--- src/rtl/spi_bus_arbiter.sv ---
// Purpose : shares one simple_spi_master between the display sequencer (req 0)
//           and the frame-buffer SRAM client (req 1), whole transactions at a time.
// Latency : req sampled in IDLE -> gnt registered after that edge; steering is combinational.
// Backpressure: non-owner sees wait=1; owner sees master reg_dat_wait; a CSB-high
//           guard gap of GUARD cycles separates consecutive transactions.
//
// Ports:
//   clk, rst                  clock, asynchronous active-high reset
//   req0/1                    bus request, held for the whole transaction
//   we0/1, re0/1, di0/1       per-requester byte write/read strobes and write data
//   strm0/1                   per-requester stream (keep CSB low between bytes)
//   gnt0/1                    registered grant, one-hot or zero
//   wait0/1                   per-requester wait status (1 unless owner and master idle)
//   dout                      master read data, broadcast
//   err                       sticky protocol-error flag
//   m_we, m_re, m_di          steered strobes/data to the master
//   m_stream, m_presc         steered stream flag and owner prescaler
//   m_wait, m_do, m_csb       master status, read data and chip select
//   csb_disp, csb_sram        active-low device selects
module spi_bus_arbiter #(
    parameter logic [7:0]  PRESC0 = 8'd2,
    parameter logic [7:0]  PRESC1 = 8'd4,
    parameter int unsigned GUARD  = 4
) (
    input  logic       clk,
    input  logic       rst,
    input  logic       req0,
    input  logic       req1,
    input  logic       we0,
    input  logic       we1,
    input  logic       re0,
    input  logic       re1,
    input  logic [7:0] di0,
    input  logic [7:0] di1,
    input  logic       strm0,
    input  logic       strm1,
    output logic       gnt0,
    output logic       gnt1,
    output logic       wait0,
    output logic       wait1,
    output logic [7:0] dout,
    output logic       err,
    output logic       m_we,
    output logic       m_re,
    output logic [7:0] m_di,
    output logic       m_stream,
    output logic [7:0] m_presc,
    input  logic       m_wait,
    input  logic [7:0] m_do,
    input  logic       m_csb,
    output logic       csb_disp,
    output logic       csb_sram
);

    typedef enum logic [1:0] {
        ST_IDLE   = 2'd0,
        ST_ACTIVE = 2'd1,
        ST_GUARD  = 2'd2
    } state_t;

    // Counter runs GUARD-1 .. 0, giving exactly GUARD cycles in ST_GUARD.
    localparam logic [3:0] GUARD_LOAD = 4'(GUARD - 1);

    state_t     state_q;
    state_t     state_d;
    logic       gnt0_d;
    logic       gnt1_d;
    logic       last_q;
    logic       last_d;
    logic [7:0] presc_d;
    logic [3:0] gcnt_q;
    logic [3:0] gcnt_d;

    logic       own0;
    logic       own1;
    logic       owner_req;
    logic       strobe0;
    logic       strobe1;
    logic       violation;

    // Ownership is only meaningful while ACTIVE; gating on state as well as the
    // grant keeps the steering dead in IDLE/GUARD even if a grant were stale.
    assign own0      = gnt0 && (state_q == ST_ACTIVE);
    assign own1      = gnt1 && (state_q == ST_ACTIVE);
    assign owner_req = gnt0 ? req0 : req1;

    // ------------------------------------------------------------------
    // State register
    // ------------------------------------------------------------------
    always_ff @(posedge clk or posedge rst) begin
        if (rst) begin
            state_q <= ST_IDLE;
            gnt0    <= 1'b0;
            gnt1    <= 1'b0;
            last_q  <= 1'b1;
            m_presc <= PRESC0;
            gcnt_q  <= 4'd0;
        end else begin
            state_q <= state_d;
            gnt0    <= gnt0_d;
            gnt1    <= gnt1_d;
            last_q  <= last_d;
            m_presc <= presc_d;
            gcnt_q  <= gcnt_d;
        end
    end

    // ------------------------------------------------------------------
    // Next-state logic
    // ------------------------------------------------------------------
    always_comb begin
        state_d = state_q;
        gnt0_d  = gnt0;
        gnt1_d  = gnt1;
        last_d  = last_q;
        presc_d = m_presc;
        gcnt_d  = gcnt_q;

        case (state_q)
            ST_IDLE: begin
                // Requester 0 wins alone, or on a tie when 1 was served last.
                if (req0 && (!req1 || last_q)) begin
                    gnt0_d  = 1'b1;
                    last_d  = 1'b0;
                    presc_d = PRESC0;
                    state_d = ST_ACTIVE;
                end else if (req1) begin
                    gnt1_d  = 1'b1;
                    last_d  = 1'b1;
                    presc_d = PRESC1;
                    state_d = ST_ACTIVE;
                end
            end

            ST_ACTIVE: begin
                // A release is held off until any byte in flight has finished.
                if (!owner_req && !m_wait) begin
                    gnt0_d  = 1'b0;
                    gnt1_d  = 1'b0;
                    gcnt_d  = GUARD_LOAD;
                    state_d = ST_GUARD;
                end
            end

            ST_GUARD: begin
                if (gcnt_q == 4'd0) begin
                    state_d = ST_IDLE;
                end else begin
                    gcnt_d = gcnt_q - 4'd1;
                end
            end

            default: begin
                state_d = ST_IDLE;
                gnt0_d  = 1'b0;
                gnt1_d  = 1'b0;
            end
        endcase
    end

    // ------------------------------------------------------------------
    // Master steering and device selects
    // ------------------------------------------------------------------
    always_comb begin
        m_we     = (own0 & we0)   | (own1 & we1);
        m_re     = (own0 & re0)   | (own1 & re1);
        m_stream = (own0 & strm0) | (own1 & strm1);
        m_di     = 8'h00;
        if (own0) begin
            m_di = di0;
        end else if (own1) begin
            m_di = di1;
        end
    end

    assign wait0    = own0 ? m_wait : 1'b1;
    assign wait1    = own1 ? m_wait : 1'b1;
    assign csb_disp = own0 ? m_csb  : 1'b1;
    assign csb_sram = own1 ? m_csb  : 1'b1;
    assign dout     = m_do;

    // ------------------------------------------------------------------
    // Sticky protocol error: strobe without ownership, or owner strobing
    // while the master is still busy with the previous byte.
    // ------------------------------------------------------------------
    assign strobe0   = we0 | re0;
    assign strobe1   = we1 | re1;
    assign violation = (strobe0 && (!own0 || m_wait)) ||
                       (strobe1 && (!own1 || m_wait));

    always_ff @(posedge clk or posedge rst) begin
        if (rst) begin
            err <= 1'b0;
        end else if (violation) begin
            err <= 1'b1;
        end
    end

    // Grants are never both high; the prescaler only moves on IDLE->ACTIVE.
    a_gnt_onehot : assert property (@(posedge clk) disable iff (rst) !(gnt0 && gnt1));
    a_presc_stable : assert property (@(posedge clk) disable iff (rst)
        (state_q != ST_IDLE) |=> $stable(m_presc));

endmodule
--- config.mk ---
export PLATFORM = asap7
export DESIGN_NAME = spi_bus_arbiter
export DESIGN_NICKNAME = d
export VERILOG_FILES = /design/src/rtl/spi_bus_arbiter.sv
export SDC_FILE = /design/constraint.sdc
export NUM_CORES = 1
export LEC_CHECK = 0
export ABC_AREA = 1
export BUFFER_PORTS_ARGS = -buffer_cell BUFx4_ASAP7_75t_R
export CAP_MARGIN = 30
export CORE_AREA = 1.5 1.5 9.2 7.5
export CORNER = TC
export DETAILED_ROUTE_END_ITERATION = 7
export DIE_AREA = 0 0 10.7 9
export PLACE_DENSITY_LB_ADDON = 0.25
export SETUP_SLACK_MARGIN = 2.0
export SYNTH_ARGS = -nofsm -noshare
export SYNTH_HDL_FRONTEND = slang
export SYNTH_SLANG_ARGS = --single-unit
--- constraint.sdc ---
# times in ps, capacitances in fF
create_clock -name clk -period 433 [get_ports clk]
set_clock_uncertainty 5 [all_clocks]
set_input_delay 64.95 -clock clk [delete_from_list [all_inputs] [get_ports clk]]
set_output_delay 64.95 -clock clk [all_outputs]
set_load 2 [all_outputs]
==> run metrics <==
vias in the first global route=1162; dpl hpwl=300.5 um; top cell type's share of synthesized area=30.26%; wire length of the first global-routing pass=526 um; sequential area share after synthesis=30.26%; critical path buffer and inverter count=2; M2 GRT Util=8.526%; M4 Wirelength=34 um; outcome=finished clean; kind of cell adding the most delay to the critical path=flip-flops; row count=21; Leakage=0.01703 uW; Cell Area, Placed=20.48 um^2; FMAX=2777 MHz; Slew Limit Headroom=67.17%; Hold Crit Class=input port to async pin; most common flop cell mapped by yosys=DFFASRHQNx1; Cell Pwr Density=11090 nW/um^2; Worst Path Arrival=290 ps; mean cell area of the mapped netlist=0.1212 um^2; cell count after synthesis=124; count of routing violations after the opening detailed-route iteration=10; Final Instance Area=20.88 um^2; routability congestion estimate=0.4869; PostCTS Resize Cnt=0; maximum fanout along the worst path=14; number of max-cap violations=0; CTS clock-pin slew for the worst setup and hold paths=23 ps; dominant cell by count in the synthesized netlist=INVx1; Final Max Tran Viols=0; setup slack on the worst flop-to-flop path=180 ps; total routing usage reported by global routing=4.273%; critical path class=register to primary output; busiest grt layer=M2; Core ar.=43.48 um^2; number of warnings printed during yosys synthesis=1; number of synthesized register bits=12; minimum clock period after layout=360.1 ps; largest cells by area after synthesis=DFFASRHQNx1, NAND2x1, AO22x2; startpoint of the worst register-to-register path=state_q[0]$_DFFE_PP0P_; RSZ-0062 raised after global routing=no; Distinct cells, synth=25; post-route setup TNS=0 ps; number of antenna-violating nets in the routed design=0; chip height=9 um; area of the mapped netlist=15.03 um^2; layout overhead on the synthesized area=38.89%; kind of end point of the critical path=primary output; insertion delay to the later sink of the worst-skew pair=41 ps; routed wirelength normalized by instance count=1.523 um; share of final-layout standard cells stronger than drive strength 1=47.13%; Num CTS Buffers=3; M2 routed wirelength after detailed routing=118 um; Final Routed Wirelength=329 um; worst slew pin tran=105.1 ps; Avg Vias per Cell=5.301; root buf cell=BUFx2; count of filler cells inserted in the layout=220; final-report hold violation count=0; GR Util M3=7.968%; leading cell types by count after synthesis=INVx1, BUFx2, NAND2x1; M4 usage=2.082%; antenna diode count=0; layout net count=211; IO buf count=47; cell with the largest stage delay on the worst path=DFFASRHQNx1; overflow left after global routing=0; critical path required time=363 ps; Max rail drop VDD=2.413 mV; total length of routed M3 wires=135 um; drt drc=0; placement-stage worst setup slack=120.1 ps; critical register-to-register path endpoint=err$_DFFE_PP0P_; Initial Utilization=34.57%; Setup Viol. Count Final=0; overall via count from detail_route=1145; list of cells traversed by the critical path=INVx1 -> NAND2x1 -> NOR2x1 -> AO22x2 -> BUFx4; TritonCTS clock tree=done; 1st-pass router iterations=2; buffer levels on the longest clock path=2; IO Count=70; final worst-path setup slack=72.95 ps; final worst path period share=83.15%; Post-CTS Repair Setup Buffers=0; pin count of the biggest net entering global routing=15; die area=96.30 um^2; r2r worst-path depth=5; number of clock sinks seen by CTS=12; startpoint type of the worst setup path=register; stage delay of the slowest cell on the critical path=80 ps; width of the die=10.70 um; share of flip-flops with an asynchronous set or reset after synthesis=100.0%; number of hold-repair buffers added at the cts stage=0; overall power=231.4 uW; post-synth top area cell=DFFASRHQNx1; H-tree levels=1
## report_power, final
part | switching [uW] | internal, uW | leakage, uW
clock network | 10.5 | 14.8 | 0.000443
logic | 71.9 | 71.9 | 0.0145
registers | 15.2 | 47.1 | 0.00207
total | 97.6 | 134 | 0.0170
## logic make-up (layout without fill, tap and decap cells)
family | after synthesis | count (layout) | synth area share [%]
buffers and inverters | 37 | 71 | 14.74
flip-flops | 12 | 12 | 30.26
AO/OA/AOI/OAI | 27 | 27 | 21.82
other | 2 | 18 | 0.5820
AND/OR/NAND/NOR | 45 | 45 | 31.52
XOR/XNOR | 1 | 1 | 1.067
## sequential cells by signal, summed over array words and instances, names as in the netlist
register,cells
gcnt_q,4
m_presc,2
state_q,2
err,1
gnt0,1
gnt1,1
last_q,1
## worst max-delay path by stage
stage	start	to	slack [ps]	cells past startpoint
6_report	state_q[0]$_DFFE_PP0P_	m_di[2]	73	5
3_3_place_gp	state_q[0]$_DFFE_PP0P_	m_di[3]	125	5
5_1_grt	state_q[0]$_DFFE_PP0P_	m_di[4]	60	5
4_1_cts	state_q[0]$_DFFE_PP0P_	m_di[5]	71	5
2_1_floorplan	state_q[0]$_DFFE_PP0P_	m_di[0]	166	5
3_5_place_dp	state_q[0]$_DFFE_PP0P_	m_di[5]	120	5
## layout make-up
cell class	count	area (um^2)	share of cell area, %
flip-flops and latches	12	4.549	21.79
well taps	42	1.225	5.866
repair buffers	47	4.797	22.97
tie cells	18	0.7873	3.771
inverters	20	0.9477	4.539
multi-input cells	73	8.179	39.18
clock buffers	4	0.3937	1.885
## metrics by stage
step	hold WS [ps]	cells	util, %
4_1_cts	46.95	216	48.02
5_1_grt	47.62	216	48.02
3_3_place_gp	49.38	212	47.12
2_1_floorplan	47.85	140	-
3_5_place_dp	50.35	212	47.12
6_report	47.04	216	48.02
## routing by layer
layer,vias up,share of wire [%]
M7,-,0
M3,76,41
M1,457,-
M5,2,12
M6,0,0
M4,51,10
M2,559,36
## cell usage in the layout (no fill, tap or decap), types with 2 or more instances in the layout
master       instances
BUFx4               47
INVx1               17
NAND2x1             15
DFFASRHQNx1         12
TIEHIx1             12
AND2x2              10
AOI21x1              8
NOR2x1               8
AO22x2               8
TIELOx1              6
AO21x1               4
NAND2x2              3
NAND3x1              3
AO22x1               3
BUFx2                3
INVx2                2
NOR3x1               2
OAI21x1              2
OR2x2                2
(Power assumes the default switching activity.)
